File: src/rtl/simmem_write_resp_releaser.sv
// Release-token generator for the write response bank: times each reserved response's delay
// in a slot and grants one per-ID release token on expiry. Option macro: SIMMEM_RELEASER_ZERO_DELAY_BYPASS_EN.
module simmem_write_resp_releaser #(
  parameter int NumIds     = 4,
  parameter int IDWidth    = $clog2(NumIds),
  parameter int NumSlots   = 8,
  parameter int DelayWidth = 8,
  localparam int CntWidth  = $clog2(NumSlots + 1)
) (
  input  logic                  clk_i,
  input  logic                  rst_ni,
  input  logic                  delay_valid_i,
  output logic                  delay_ready_o,
  input  logic [IDWidth-1:0]    delay_id_i,
  input  logic [DelayWidth-1:0] delay_i,
  output logic [NumIds-1:0]     release_en_o,
  input  logic [NumIds-1:0]     rel_id_onehot_i,
  output logic [CntWidth-1:0]   outstanding_o
);

  localparam int OccWidth = CntWidth + 2;

  logic                  slot_valid_reg [NumSlots];
  logic [IDWidth-1:0]    slot_id_reg    [NumSlots];
  logic [DelayWidth-1:0] slot_cnt_reg   [NumSlots];
  logic [CntWidth-1:0]   tok_reg        [NumIds];

  logic [NumSlots-1:0] expire;
  logic [NumSlots-1:0] slot_load;
  logic                alloc_found;
  logic [CntWidth-1:0] exp_cnt [NumIds];
  logic [NumIds-1:0]   consume;
  logic [NumIds-1:0]   bypass_inc;
  logic                handshake;
  logic                zero_bypass;
  logic                to_slot;
  logic                onehot_ok;
  logic [OccWidth-1:0] occupancy;

  assign handshake = delay_valid_i & delay_ready_o;

`ifdef SIMMEM_RELEASER_ZERO_DELAY_BYPASS_EN
  assign zero_bypass = (delay_i == '0);
`else
  assign zero_bypass = 1'b0;
`endif

  assign to_slot   = handshake & ~zero_bypass;
  assign onehot_ok = $onehot(rel_id_onehot_i);

  // Lowest-index slot that is free right now; a slot expiring this cycle is still marked valid.
  always_comb begin
    slot_load   = '0;
    alloc_found = 1'b0;
    for (int s = 0; s < NumSlots; s++) begin
      if (!alloc_found && !slot_valid_reg[s]) begin
        alloc_found  = 1'b1;
        slot_load[s] = to_slot;
      end
    end
  end

  always_comb begin
    for (int i = 0; i < NumIds; i++) begin
      exp_cnt[i] = '0;
      for (int s = 0; s < NumSlots; s++) begin
        if (expire[s] && (slot_id_reg[s] == IDWidth'(i))) begin
          exp_cnt[i] = exp_cnt[i] + CntWidth'(1);
        end
      end
    end
  end

  genvar gi;
  generate
    for (gi = 0; gi < NumSlots; gi++) begin : g_slot
      assign expire[gi] = slot_valid_reg[gi] && (slot_cnt_reg[gi] == '0);

      always_ff @(posedge clk_i or negedge rst_ni) begin
        if (!rst_ni) begin
          slot_valid_reg[gi] <= 1'b0;
          slot_id_reg[gi]    <= '0;
          slot_cnt_reg[gi]   <= '0;
        end else if (slot_load[gi]) begin
          slot_valid_reg[gi] <= 1'b1;
          slot_id_reg[gi]    <= delay_id_i;
          slot_cnt_reg[gi]   <= delay_i;
        end else if (slot_valid_reg[gi]) begin
          if (slot_cnt_reg[gi] == '0) begin
            slot_valid_reg[gi] <= 1'b0;
          end else begin
            slot_cnt_reg[gi] <= slot_cnt_reg[gi] - DelayWidth'(1);
          end
        end
      end
    end

    for (gi = 0; gi < NumIds; gi++) begin : g_id
      // Illegal feedback (multi-hot, or an ID holding no token) is dropped here.
      assign consume[gi]    = onehot_ok & rel_id_onehot_i[gi] & (tok_reg[gi] != '0);
      assign bypass_inc[gi] = handshake & zero_bypass & (delay_id_i == IDWidth'(gi));
      assign release_en_o[gi] = (tok_reg[gi] != '0);

      always_ff @(posedge clk_i or negedge rst_ni) begin
        if (!rst_ni) begin
          tok_reg[gi] <= '0;
        end else begin
          tok_reg[gi] <= tok_reg[gi] + exp_cnt[gi] + CntWidth'(bypass_inc[gi])
                         - CntWidth'(consume[gi]);
        end
      end
    end
  endgenerate

  // Expiry only moves credit from a slot to a token, so only a consume lowers occupancy.
  always_comb begin
    occupancy = '0;
    for (int s = 0; s < NumSlots; s++) begin
      occupancy = occupancy + OccWidth'(slot_valid_reg[s]);
    end
    for (int i = 0; i < NumIds; i++) begin
      occupancy = occupancy + OccWidth'(tok_reg[i]);
    end
  end

  assign delay_ready_o = (occupancy < OccWidth'(NumSlots));
  assign outstanding_o = occupancy[CntWidth-1:0];

endmodule
File: config.mk
export PLATFORM = ihp-sg13g2
export DESIGN_NAME = simmem_write_resp_releaser
export DESIGN_NICKNAME = d
export VERILOG_FILES = /design/src/rtl/simmem_write_resp_releaser.sv
export SDC_FILE = /design/constraint.sdc
export NUM_CORES = 1
export LEC_CHECK = 0
export BUFFER_PORTS_ARGS = -buffer_cell sg13g2_buf_2
export CORE_MARGIN = 24
export CORE_UTILIZATION = 40
export CTS_CLUSTER_DIAMETER = 50
export DETAILED_ROUTE_END_ITERATION = 7
export PLACE_DENSITY = 0.58
export SKIP_CTS_REPAIR_TIMING = 1
export SYNTH_ARGS = -nofsm -noshare
export SYNTH_HDL_FRONTEND = slang
export SYNTH_SLANG_ARGS = --single-unit
File: constraint.sdc
create_clock -name clk_i -period 3.65 [get_ports clk_i]
set_clock_uncertainty 0.1 [all_clocks]
set_input_delay 0.365 -clock clk_i [delete_from_list [all_inputs] [get_ports clk_i]]
set_output_delay 0.365 -clock clk_i [all_outputs]
set_load 0.05 [all_outputs]
==> results of run 1 <==
## metal layers
metal	up-vias	part of all wire, %
Metal1	4688	-
Metal2	4388	49
Metal3	201	48
Metal4	0	3.3
Metal5	-	0
## final cells by class
cell class	instances	area share [%]
Clock buffer	17	4.18
Clock inverter	8	0.243
Inverter	45	1.37
Multi-Input combinational cell	1045	61.1
Sequential cell	104	28.4
Timing Repair Buffer	108	4.67
## per-stage QoR
stage	setup slack, ns	power (mW)	instance area, um2	std cells	hold slack [ns]
4_1_cts	0.270	6.26	17900	1326	0.152
3_5_place_dp	0.287	5.21	17100	1301	0.202
5_1_grt	0.125	6.60	17900	1327	0.171
6_report	0.381	6.24	17900	1327	0.186
3_3_place_gp	0.431	5.16	17100	1301	0.202
2_1_floorplan	0.810	4.38	17400	1328	0.183
## worst register-to-register path, stage delays in order (launching register included)
cell	delay [ns]
dfrbpq_1	0.26
xnor2_1	0.14
xnor2_1	0.17
xnor2_1	0.13
xnor2_1	0.16
xnor2_1	0.23
a21oi_1	0.11
or3_1	0.17
a221oi_1	0.25
nand4_1	0.15
o21ai_1	0.12
buf_2	0.14
buf_1	0.11
nand3_1	0.19
nor4_2	0.28
buf_1	0.23
mux2_1	0.21
## cells in the final DEF, fill, tap and decap left out, drive strengths merged
master,instances
nor2,108
or3,14
buf,125
a21oi,92
nand4,36
xor2,38
mux2,39
nand2,112
nor3,66
and4,14
or2,20
a221oi,23
nor4,42
xnor2,101
a22oi,22
nor2b,26
and2,27
nand2b,26
nand3,59
nand3b,8
o21ai,125
inv,53
a21o,20
dfrbpq,104
and3,17
or4,10
## kinds of logic (layout without fill, tap and decap cells)
| kind of cell | after synthesis | in the layout |
|---|---|---|
| compound gates | 282 | 282 |
| xor+xnor | 139 | 139 |
| mux | 39 | 39 |
| buf+inv | 179 | 178 |
| flops | 104 | 104 |
| simple gates | 585 | 585 |
## worst paths after layout
| path | start | to | slack (ns) | depth (start not counted) |
|---|---|---|---|---|
| min in group asynchronous | rst_ni | slot_cnt_reg[21] | 0.20 | 1 |
| setup reg to reg | slot_valid_reg[0] | slot_cnt_reg[2] | 0.38 | 16 |
| hold reg to reg | slot_cnt_reg[62] | slot_cnt_reg[62] | 0.21 | 2 |
| max in group asynchronous | rst_ni | slot_id_reg[8] | 2.36 | 4 |
| setup / recovery | slot_valid_reg[0] | slot_cnt_reg[2] | 0.38 | 16 |
| hold / removal | delay_i[1] | slot_cnt_reg[17] | 0.19 | 2 |
## power by group
part	internal (mW)	total (mW)	switching (mW)
Clock	0.664	1.03	0.365
Combinational	1.14	3.09	1.95
Sequential	1.90	2.12	0.228
==> impl_results.rst, run 1 <==
.. list-table::
   :header-rows: 1

   * - Metric
     - Value
   * - Dominant cells by area after synthesis
     - dfrbpq_1, xnor2_1, o21ai_1
   * - Final setup viols
     - 0
   * - Post-Syn Nets
     - between 1000 and 1500
   * - Arrival time worst endpoint
     - between 3 and 4 ns
   * - Number of detailed-routing iterations run before antenna repair
     - 4
   * - Hold violation count in the final report
     - 0
   * - Max Fanout on Critical Path
     - 7
   * - Depth of the CTS H-tree
     - 4
   * - Fill cell total of the finished layout
     - ~2700
   * - DIE AREA
     - approximately 66000 um2
   * - Combined global-route utilization of all metal layers
     - under 10%
   * - Number of flip-flops under the largest register name
     - 64
   * - Commonest cells in the netlist
     - o21ai_1, buf_1, nand2_1
   * - Multiplexer share of the synthesized area
     - 4.07%
   * - Port Buffers
     - 25
   * - Worst IR drop on VDD
     - around 20 mV
   * - HPWL reported at the end of detailed placement
     - roughly 30 mm
   * - Fmax
     - between 300 and 400 MHz
   * - Total core area
     - ~43000 um2
   * - Pin count of the biggest net entering global routing
     - 17
   * - Detailed Route WL
     - 38.2 mm
   * - Final nets
     - 1338
   * - Area Growth Syn to Fin
     - 3.06%
   * - Required time of the critical path
     - between 3 and 4 ns
   * - Post-synthesis compound-gate area fraction
     - between 10% and 20%
   * - Metal2 track utilization from global routing
     - between 10% and 20%
   * - Area fraction in and, or, nand and nor cells after synthesis
     - around 31%
   * - Cts bufs inserted
     - 17
   * - Run status
     - finished with violations
   * - Dominant cell by count in the synthesized netlist
     - o21ai_1
   * - Fraction of post-synthesis cell area in the top cell type by area
     - between 20 and 30%
   * - Parity-gate share of the synthesized area counting xor and xnor cells
     - about 12%
   * - Number of distinct library cell variants in the gate-level netlist after synthesis
     - 32
   * - Average wire per cell in the routed design
     - around 29 um
   * - Category of the critical setup timing path
     - flop to flop
   * - Main combinational cell family by area after synthesis
     - simple AND/OR/NAND/NOR gates
   * - Number of clock sinks seen by CTS
     - between 100 and 150
   * - Class of the tightest hold or removal check
     - primary input to flop
   * - Metal3 usage
     - 13.2%
   * - Initial antenna violation count
     - 0
   * - Final Wtd Congestion
     - 0.484
   * - Count of synthesis-stage warnings from yosys
     - 1
   * - Metal3 wire length
     - ~18 mm
   * - Number of buffers on the longest clock path
     - 2
   * - Sum Neg Setup Slack
     - 0 ns
   * - CTS tree
     - done
   * - Multi-input combinational cell area
     - around 11000 um2
   * - Overall overflow remaining after global route
     - 0
   * - Leading register cell type out of synthesis
     - dfrbpq_1
   * - MaxCap Viol Count
     - 0
   * - Number of design-rule violations left by the first detailed-router iteration
     - about 580
   * - Pins over their fanout limit
     - 1
   * - RSZ-0062 raised after global routing
     - false
   * - Number of nets with antenna violations after routing
     - 0
   * - Metal4 wirelength from detailed routing
     - around 1.3 mm
   * - Die height
     - ~260 um
   * - Total standard cell area after synthesis
     - approximately 17000 um2
   * - Most numerous cell on the critical path
     - xnor2_1
   * - Remaining DRCs
     - 0
   * - Static power due to leakage
     - about 1600 nW
   * - Number of register bits inferred by synthesis
     - between 100 and 150
   * - Width of the chip
     - approximately 260 um
   * - Crit-path leading delay family
     - XOR/XNOR gates
   * - Post-synthesis area per instance
     - 13.1 um2
   * - Clock latency on the worst-skew pair
     - approximately 0.30 ns
   * - Worst path cell trace
     - xnor2_1 -> xnor2_1 -> xnor2_1 -> xnor2_1 -> xnor2_1 -> a21oi_1 -> or3_1 -> a221oi_1 -> nand4_1 -> o21ai_1 -> buf_2 -> buf_1 -> nand3_1 -> nor4_2 -> buf_1 -> mux2_1
   * - Least-Margin Pin Slew
     - ~0.57 ns
   * - Shortest clock period the worst path allows after layout
     - around 3.3 ns
   * - IO Pins
     - 26
   * - Failing checks
     - fanout limit
   * - Kind of end point of the critical path
     - flop
   * - Delay of the slowest cell on the worst path
     - 0.28 ns
   * - Post-synth top area cell
     - dfrbpq_1
   * - Metal4 Use GR
     - less than 1%
   * - WL Metal2
     - 18.8 mm
   * - Via density per instance
     - about 7.0
   * - Via count of the first global-routing pass
     - ~9000
   * - Slowest library cell on the worst path
     - nor4_2
   * - Synthesized netlist cell count
     - approximately 1300
   * - Sequential area share after synthesis
     - 29.3%
   * - Clk root buf
     - buf_8
   * - Final design utilization
     - between 40% and 50%
   * - Cell Pwr Density
     - roughly 350 nW/um2
   * - Most Used Layer, Global Route
     - Metal2
   * - CP Launch Type
     - flop
   * - Proportion of layout cells with a drive suffix above 1
     - approximately 4.3%
   * - Final count of pins violating max slew
     - 0
   * - Via count of the routed design
     - around 9000
   * - Wire length of the first global-routing pass
     - ~60 mm
   * - Sequential cell area
     - about 5000 um2
   * - Initial standard-cell utilization of the core
     - between 40% and 50%
   * - Count of buffering cells on the critical path with inverters included
     - 3
   * - Clock-pin slew reported for the worst setup and hold paths after clock tree synthesis
     - around 0.03 ns
   * - Count of standard-cell rows
     - between 50 and 60
   * - Tightest slew margin relative to the limit
     - between 70% and 80%
   * - Antenna fix cells
     - 0
   * - Count of inserted tapcells
     - 0
   * - Final cycle utilization of the critical path
     - about nine tenths
No activity file was read; power rests on OpenSTA's default activity.
==> run 2: changes to the inputs <==
--- a/config.mk
+++ b/config.mk
@@ -5,12 +5,13 @@
 export SDC_FILE = /design/constraint.sdc
 export NUM_CORES = 1
 export LEC_CHECK = 0
+export ABC_AREA = 1
 export BUFFER_PORTS_ARGS = -buffer_cell sg13g2_buf_2
 export CORE_MARGIN = 24
 export CORE_UTILIZATION = 40
 export CTS_CLUSTER_DIAMETER = 50
 export DETAILED_ROUTE_END_ITERATION = 7
-export PLACE_DENSITY = 0.58
+export PLACE_DENSITY = 0.59
 export SKIP_CTS_REPAIR_TIMING = 1
 export SYNTH_ARGS = -nofsm -noshare
 export SYNTH_HDL_FRONTEND = slang
==> impl_results.rst, run 2 <==
.. list-table::
   :header-rows: 1

   * - Metric
     - Value
   * - Total chip power
     - 5.62 mW (-9.9%)
   * - Count of inserted tapcells
     - 0 (unchanged)
   * - Sequential area share after synthesis
     - 35.2% (+5.9 points)
   * - Required time of the critical path
     - 3.74 ns (about the same)
   * - Cts bufs inserted
     - 17 (unchanged)
   * - Delay of the slowest cell on the worst path
     - 0.29 ns (about the same)
   * - Critical register-to-register path startpoint
     - slot_valid_reg[1]
   * - Fmax
     - 303 MHz (-0.99%)
   * - Final cycle utilization of the critical path
     - 90.4% (+0.89 points)
   * - Initial standard-cell utilization of the core
     - 41.1% (+0.24 points)
   * - Sum Neg Setup Slack
     - 0 ns (unchanged)
   * - Area Growth Syn to Fin
     - 5.66%
   * - Multi-input combinational cell area
     - 8150 um2 (-26%)
   * - Pin count of the biggest net entering global routing
     - 17 (unchanged)
   * - Die height
     - 238 um (-7.1%)
   * - Dominant cells by area after synthesis
     - dfrbpq_1, nand2_1, nand3_1
   * - Average wire per cell in the routed design
     - 23.0 um (-20%)
   * - Worst Reg-to-Reg Cells
     - 28 (+12)
   * - CP Launch Type
     - flop
   * - Count of synthesis-stage warnings from yosys
     - 1 (unchanged)
   * - Power share of the sequential group
     - 29.4% (-4.6 points)
   * - Overall overflow remaining after global route
     - 0 (unchanged)
   * - Tightest slew margin relative to the limit
     - 81.7% (+4.5 points)
   * - Placed cell area
     - 14500 um2 (-15%)
   * - Arrival time worst endpoint
     - 3.39 ns (+0.04 ns)
   * - Number of register bits inferred by synthesis
     - 104 (unchanged)
   * - Setup WS pre-CTS
     - 0.367 ns (+0.0801 ns)
   * - Remaining DRCs
     - 0 (unchanged)
   * - Least-Margin Pin Slew
     - 0.459 ns (-0.113 ns)
   * - Final setup viols
     - 0 (unchanged)
   * - Clk root buf
     - buf_8
   * - Number of clock sinks seen by CTS
     - 104 (unchanged)
   * - Crit path setup slack, layout
     - 0.349 ns (-0.0326 ns)
   * - Synthesized netlist cell count
     - 1142 (-14%)
   * - Worst reg2reg path endpoint
     - slot_cnt_reg[22]
   * - Dpl cells
     - 1159 (-11%)
   * - Hold-critical path depth
     - 3 (+1)
   * - Kind of end point of the critical path
     - flop
   * - Sequential cell area
     - 5090 um2 (unchanged)
   * - Via count of the first global-routing pass
     - 7101 (-22%)
   * - Reg2Reg Setup Slack
     - 0.35 ns (-0.03 ns)
   * - Wire length of the first global-routing pass
     - 43.6 mm (-26%)
   * - Final design utilization
     - 43.5% (+1.3 points)
   * - Run status
     - finished with violations
   * - Cell Pwr Density
     - 368 nW/um2 (+5.6%)
   * - Switching Power
     - 2.41 mW (-5.3%)
   * - Commonest cells in the netlist
     - nand2_1, inv_1, nand3_1
   * - Post-Syn Nets
     - 1159 (-14%)
   * - Number of flip-flops under the largest register name
     - 64 (unchanged)
   * - Antenna fix cells
     - 0 (unchanged)
   * - Total core area
     - 35200 um2 (-17%)
   * - Category of the critical setup timing path
     - flop to flop
   * - RSZ-0062 raised after global routing
     - false
   * - Fill cell total of the finished layout
     - 2203 (-18%)
   * - Fraction of post-synthesis cell area in the top cell type by area
     - 35.2% (+5.9 points)
   * - Proportion of layout cells with a drive suffix above 1
     - 10.1% (+5.8 points)
   * - Hold violation count in the final report
     - 0 (unchanged)
   * - MaxCap Viol Count
     - 0 (unchanged)
   * - Static power due to leakage
     - 1310 nW (-19%)
   * - Most numerous cell on the critical path
     - nand2_1
   * - Detailed Route WL
     - 27.2 mm (-29%)
   * - Port Buffers
     - 25 (unchanged)
   * - Worst hold start
     - delay_i[0]
   * - Pins over their fanout limit
     - 1 (unchanged)
   * - Combined global-route utilization of all metal layers
     - 6.45% (-1.2 points)
   * - Most common library cell in the layout ignoring fill and taps
     - nand2_1
   * - CTS tree
     - done
   * - Clock-pin slew reported for the worst setup and hold paths after clock tree synthesis
     - 0.03 ns (about the same)
   * - Number of buffers on the longest clock path
     - 2 (unchanged)
   * - Number of detailed-routing iterations run before antenna repair
     - 4 (unchanged)
   * - DIE AREA
     - 56800 um2 (-14%)
   * - Most frequent cells in the layout
     - nand2_1, inv_1, nand3_1
   * - Final nets
     - 1195 (-11%)
   * - Final cell area excluding filler cells
     - 15300 um2 (-15%)
   * - HPWL reported at the end of detailed placement
     - 22.0 mm (-29%)
   * - Initial antenna violation count
     - 0 (unchanged)
   * - Width of the chip
     - 238 um (-7.1%)
   * - Combinational group share of total power
     - 52.5% (+3.0 points)
   * - Via density per instance
     - 5.92 (-15%)
   * - Final Wtd Congestion
     - 0.487 (+0.66%)
   * - Post-synthesis area per instance
     - 12.7 um2 (-3.2%)
   * - Via count of the routed design
     - 7005 (-24%)
   * - Count of standard-cell rows
     - 49 (-9.3%)
   * - Sink of the worst hold path
     - slot_cnt_reg[40]
   * - Total standard cell area after synthesis
     - 14500 um2 (-17%)
   * - Class of the tightest hold or removal check
     - primary input to flop
   * - Leading register cell type out of synthesis
     - dfrbpq_1
   * - Switching power share of the total
     - 42.8% (+2.1 points)
   * - Post-synth top area cell
     - dfrbpq_1
   * - Slowest library cell on the worst path
     - nor2b_1
   * - Final instance count without filler cells
     - 1184 (-11%)
   * - Max Fanout on Critical Path
     - 8 (+1)
   * - Shortest clock period the worst path allows after layout
     - 3.30 ns (+0.0326 ns)
   * - Failing checks
     - fanout limit
   * - Number of distinct library cell variants in the gate-level netlist after synthesis
     - 32 (unchanged)
   * - Worst IR drop on VDD
     - 19.7 mV (-0.84%)
   * - Final count of pins violating max slew
     - 0 (unchanged)
   * - Depth of the CTS H-tree
     - 4 (unchanged)
   * - Number of design-rule violations left by the first detailed-router iteration
     - 307 (-47%)
   * - Fraction of power consumed by the clock network
     - 18.1% (+1.6 points)
   * - IO Pins
     - 26 (unchanged)
   * - Int Pwr
     - 3.22 mW (-13%)
   * - Hold_ws
     - 0.157 ns (-0.0289 ns)
   * - Dominant cell by count in the synthesized netlist
     - nand2_1
   * - Number of nets with antenna violations after routing
     - 0 (unchanged)
   * - Clock latency on the worst-skew pair
     - 0.31 ns (about the same)
[run 2: cell count changes after synthesis, sizes merged, moves of 34 or more]
cell and change:
nand3 +69, inv +93, nor2 -34, mux2 -39, buf -89, nand2 +160, a21oi -44, o21ai -69
nor4 -37
[run 2: power groups by stage]
stage                     Clock [mW]  Sequential, mW  Combinational, mW
after floorplan                    0            1.64               2.15
after detailed placement           0            1.67               3.00
after CTS                       1.04            1.65               3.01
after global placement             0            1.67               2.98
after global routing            1.08            1.66               3.26
final                           1.02            1.65               2.95
[run 2: worst max path at each step]
stage | startpoint | end | cells past startpoint
after global placement | slot_valid_reg[3] | slot_cnt_reg[29] | 28
after global routing | slot_valid_reg[1] | slot_cnt_reg[21] | 28
after detailed placement | slot_valid_reg[1] | slot_cnt_reg[28] | 27
after floorplan | slot_valid_reg[1] | slot_cnt_reg[62] | 28
final | slot_valid_reg[1] | slot_cnt_reg[22] | 28
after CTS | slot_valid_reg[1] | slot_cnt_reg[28] | 27
[run 2: cells by family (layout without fill, tap and decap cells)]
group                     Yosys count  in the layout  share of synthesized area, %
AOI/OAI and AO/OA                 135            135                          9.05
xor gates and xnor gates          109            109                          10.9
buffers and inverters             183            225                          8.58
DFF                               104            104                          35.2
and+or+nand+nor                   611            611                          36.2
[run 2: cell type report]
type,instances,area share [%]
multi-input combinational,855,53.3
sequential,104,33.3
inverter,138,5.02
clock buffer,17,4.90
timing repair buffer,62,3.24
clock inverter,8,0.285
[run 2: metal layers]
metal / wire, um / share of wire [%] / GRT usage (%) / vias to the layer above
Metal2: 14500 / 53 / 15.3 / 3113
Metal4: 259 / 0.95 / 0 / 0
Metal3: 12500 / 46 / 10.9 / 61
Metal5: 0 / 0 / 0 / -
Metal1: - / - / - / 3831
[run 2: critical path, delay by kind of cell, from the launching register on]
| family | cells | cell delay, ns |
|---|---|---|
| buffers and inverters | 4 | 0.52 |
| AO/OA/AOI/OAI | 2 | 0.22 |
| flip-flops | 1 | 0.25 |
| XOR/XNOR | 3 | 0.49 |
| AND/OR/NAND/NOR | 19 | 1.56 |
==> run 3: changes to the inputs <==
--- a/config.mk
+++ b/config.mk
@@ -7,7 +7,6 @@
 export LEC_CHECK = 0
 export ABC_AREA = 1
 export BUFFER_PORTS_ARGS = -buffer_cell sg13g2_buf_2
-export CORE_MARGIN = 24
 export CORE_UTILIZATION = 40
 export CTS_CLUSTER_DIAMETER = 50
 export DETAILED_ROUTE_END_ITERATION = 7
==> impl_results.rst, run 3 (synthesis results as in run 2) <==
.. list-table::
   :header-rows: 1

   * - Metric
     - Value
   * - CTS tree
     - done
   * - Arrival time worst endpoint
     - 3.31 ns (-0.08 ns)
   * - Total core area
     - 35100 um2 (-0.25%)
   * - Clock latency on the worst-skew pair
     - 0.31 ns (about the same)
   * - Worst hold start
     - delay_i[0]
   * - RSZ-0062 raised after global routing
     - false
   * - MaxCap Viol Count
     - 0 (unchanged)
   * - CP Launch Type
     - flop
   * - Via count of the routed design
     - 7111 (+1.5%)
   * - Number of flip-flops under the largest register name
     - 64 (unchanged)
   * - Worst reg2reg path endpoint
     - slot_cnt_reg[50]
   * - Proportion of layout cells with a drive suffix above 1
     - 9.87% (-0.19 points)
   * - Sink of the worst hold path
     - slot_cnt_reg[40]
   * - Antenna fix cells
     - 0 (unchanged)
   * - Combined global-route utilization of all metal layers
     - 7.41% (+0.95 points)
   * - Pins over their fanout limit
     - 1 (unchanged)
   * - Most numerous cell on the critical path
     - nand2_1
   * - Clock-pin slew reported for the worst setup and hold paths after clock tree synthesis
     - 0.03 ns (about the same)
   * - Remaining DRCs
     - 0 (unchanged)
   * - Via density per instance
     - 6.00 (+1.3%)
   * - Final setup viols
     - 0 (unchanged)
   * - Port Buffers
     - 25 (unchanged)
   * - Sum Neg Setup Slack
     - 0 ns (unchanged)
   * - Final cycle utilization of the critical path
     - 88.4% (-2.0 points)
   * - Final instance count without filler cells
     - 1186 (+0.17%)
   * - Category of the critical setup timing path
     - flop to flop
   * - Final count of pins violating max slew
     - 0 (unchanged)
   * - Number of design-rule violations left by the first detailed-router iteration
     - 274 (-11%)
   * - Delay of the slowest cell on the worst path
     - 0.26 ns (-0.03 ns)
   * - Fill cell total of the finished layout
     - 2220 (+0.77%)
   * - Critical register-to-register path startpoint
     - slot_valid_reg[3]
   * - Count of standard-cell rows
     - 49 (unchanged)
   * - Final Wtd Congestion
     - 0.448 (-7.9%)
   * - Reg2Reg Setup Slack
     - 0.42 ns (+0.07 ns)
   * - Final nets
     - 1197 (+0.17%)
   * - Number of nets with antenna violations after routing
     - 0 (unchanged)
   * - Fmax
     - 310 MHz (+2.3%)
   * - Count of inserted tapcells
     - 0 (unchanged)
   * - Depth of the CTS H-tree
     - 4 (unchanged)
   * - Dpl cells
     - 1161 (+0.17%)
   * - DIE AREA
     - 50700 um2 (-11%)
   * - Hold violation count in the final report
     - 0 (unchanged)
   * - Max Fanout on Critical Path
     - 8 (unchanged)
   * - Run status
     - finished with violations
   * - Slowest library cell on the worst path
     - dfrbpq_1
   * - IO Pins
     - 26 (unchanged)
   * - Detailed Route WL
     - 27.4 mm (+0.85%)
   * - Number of buffers on the longest clock path
     - 2 (unchanged)
   * - Most common library cell in the layout ignoring fill and taps
     - nand2_1
   * - Via count of the first global-routing pass
     - 7047 (-0.76%)
   * - Pin count of the biggest net entering global routing
     - 17 (unchanged)
   * - Worst Reg-to-Reg Cells
     - 26 (-7.1%)
   * - Least-Margin Pin Slew
     - 0.472 ns (+0.0125 ns)
   * - Hold_ws
     - 0.171 ns (+0.0136 ns)
   * - Die height
     - 225 um (-5.5%)
   * - Overall overflow remaining after global route
     - 0 (unchanged)
   * - Hold-critical path depth
     - 3 (unchanged)
   * - Initial standard-cell utilization of the core
     - 41.2% (+0.10 points)
   * - Shortest clock period the worst path allows after layout
     - 3.23 ns (-0.0735 ns)
   * - Most frequent cells in the layout
     - nand2_1, inv_1, nand3_1
   * - Initial antenna violation count
     - 0 (unchanged)
   * - Count of buffering cells on the critical path with inverters included
     - 3 (-1)
   * - Width of the chip
     - 225 um (-5.5%)
   * - Cts bufs inserted
     - 17 (unchanged)
   * - HPWL reported at the end of detailed placement
     - 21.7 mm (-1.7%)
   * - Tightest slew margin relative to the limit
     - 81.2% (-0.50 points)
   * - Number of clock sinks seen by CTS
     - 104 (unchanged)
   * - Clk root buf
     - buf_8
   * - Static power due to leakage
     - 1300 nW (-0.57%)
   * - Number of detailed-routing iterations run before antenna repair
     - 4 (unchanged)
   * - Failing checks
     - fanout limit
   * - Cell Pwr Density
     - 366 nW/um2 (-0.44%)
   * - Required time of the critical path
     - 3.73 ns (about the same)
   * - Area Growth Syn to Fin
     - 5.71% (about the same)
   * - Wire length of the first global-routing pass
     - 43.9 mm (+0.53%)
   * - Crit-path leading delay family
     - simple AND/OR/NAND/NOR gates
   * - Class of the tightest hold or removal check
     - primary input to flop
   * - Kind of end point of the critical path
     - flop
   * - Average wire per cell in the routed design
     - 23.1 um (+0.68%)
   * - Worst IR drop on VDD
     - 15.6 mV (-21%)
## run 3: area by class of cell
class / count / area [um2] / area share [%]
Clock buffer: 17 / 749 / 4.90
Clock inverter: 8 / 43.5 / 0.284
Inverter: 138 / 767 / 5.01
Multi-Input combinational cell: 855 / 8140 / 53.2
Sequential cell: 104 / 5090 / 33.3
Timing Repair Buffer: 64 / 510 / 3.33
## run 3: worst register-to-register path, stage by stage, from the launching register on
cell and delay, ns:
dfrbpq_1 0.26, inv_1 0.14, nand2_1 0.09, nand3_1 0.14, nand2_1 0.07, nand2b_1 0.08
nand2_1 0.04, nand2_1 0.09, nand3_1 0.08, nand3_1 0.16, nand3_1 0.10, nand3_1 0.15
o21ai_1 0.18, nand2_1 0.07, nand2_1 0.06, nand2_1 0.05, nand2_1 0.05, xnor2_1 0.09
nand2_1 0.08, inv_1 0.04, nand3_1 0.20, nor2b_2 0.17, nand2_1 0.24, buf_1 0.19
o21ai_1 0.07, nand2_1 0.06, nand2_1 0.04
## run 3: worst max-delay path by stage
stage | slack (ns) | cells after the start | from | end
6_report | 0.42 | 26 | slot_valid_reg[3] | slot_cnt_reg[50]
5_1_grt | 0.01 | 23 | slot_cnt_reg[24] | tok_reg[7]
4_1_cts | 0.41 | 26 | slot_valid_reg[3] | slot_cnt_reg[6]
3_5_place_dp | 0.44 | 26 | slot_valid_reg[3] | slot_cnt_reg[50]
3_3_place_gp | 0.54 | 26 | slot_valid_reg[3] | slot_cnt_reg[6]
2_1_floorplan | 0.88 | 28 | slot_valid_reg[1] | slot_cnt_reg[62]
## run 3: routing by layer
layer | wire [um] | global-route usage [%] | vias up
Metal5 | 0 | 0 | -
Metal4 | 513 | 0 | 0
Metal3 | 12100 | 11.7 | 92
Metal2 | 14900 | 18.6 | 3184
Metal1 | - | - | 3835
## run 3: power by group
group / internal [mW] / switching, mW / total (mW)
clock: 0.664 / 0.372 / 1.04
sequential: 1.58 / 0.0751 / 1.66
combinational: 0.958 / 1.95 / 2.91
## run 3: per-stage QoR
step / total power, mW / setup slack [ns] / util [%] / area, um2
after CTS: 5.70 / 0.414 / 43.6 / 15300
after detailed placement: 4.63 / 0.439 / 41.3 / 14500
after global routing: 5.99 / 0.0144 / 43.6 / 15300
final: 5.60 / 0.422 / 43.6 / 15300
after global placement: 4.61 / 0.538 / 41.3 / 14500
after floorplan: 3.79 / 0.880 / - / 14500
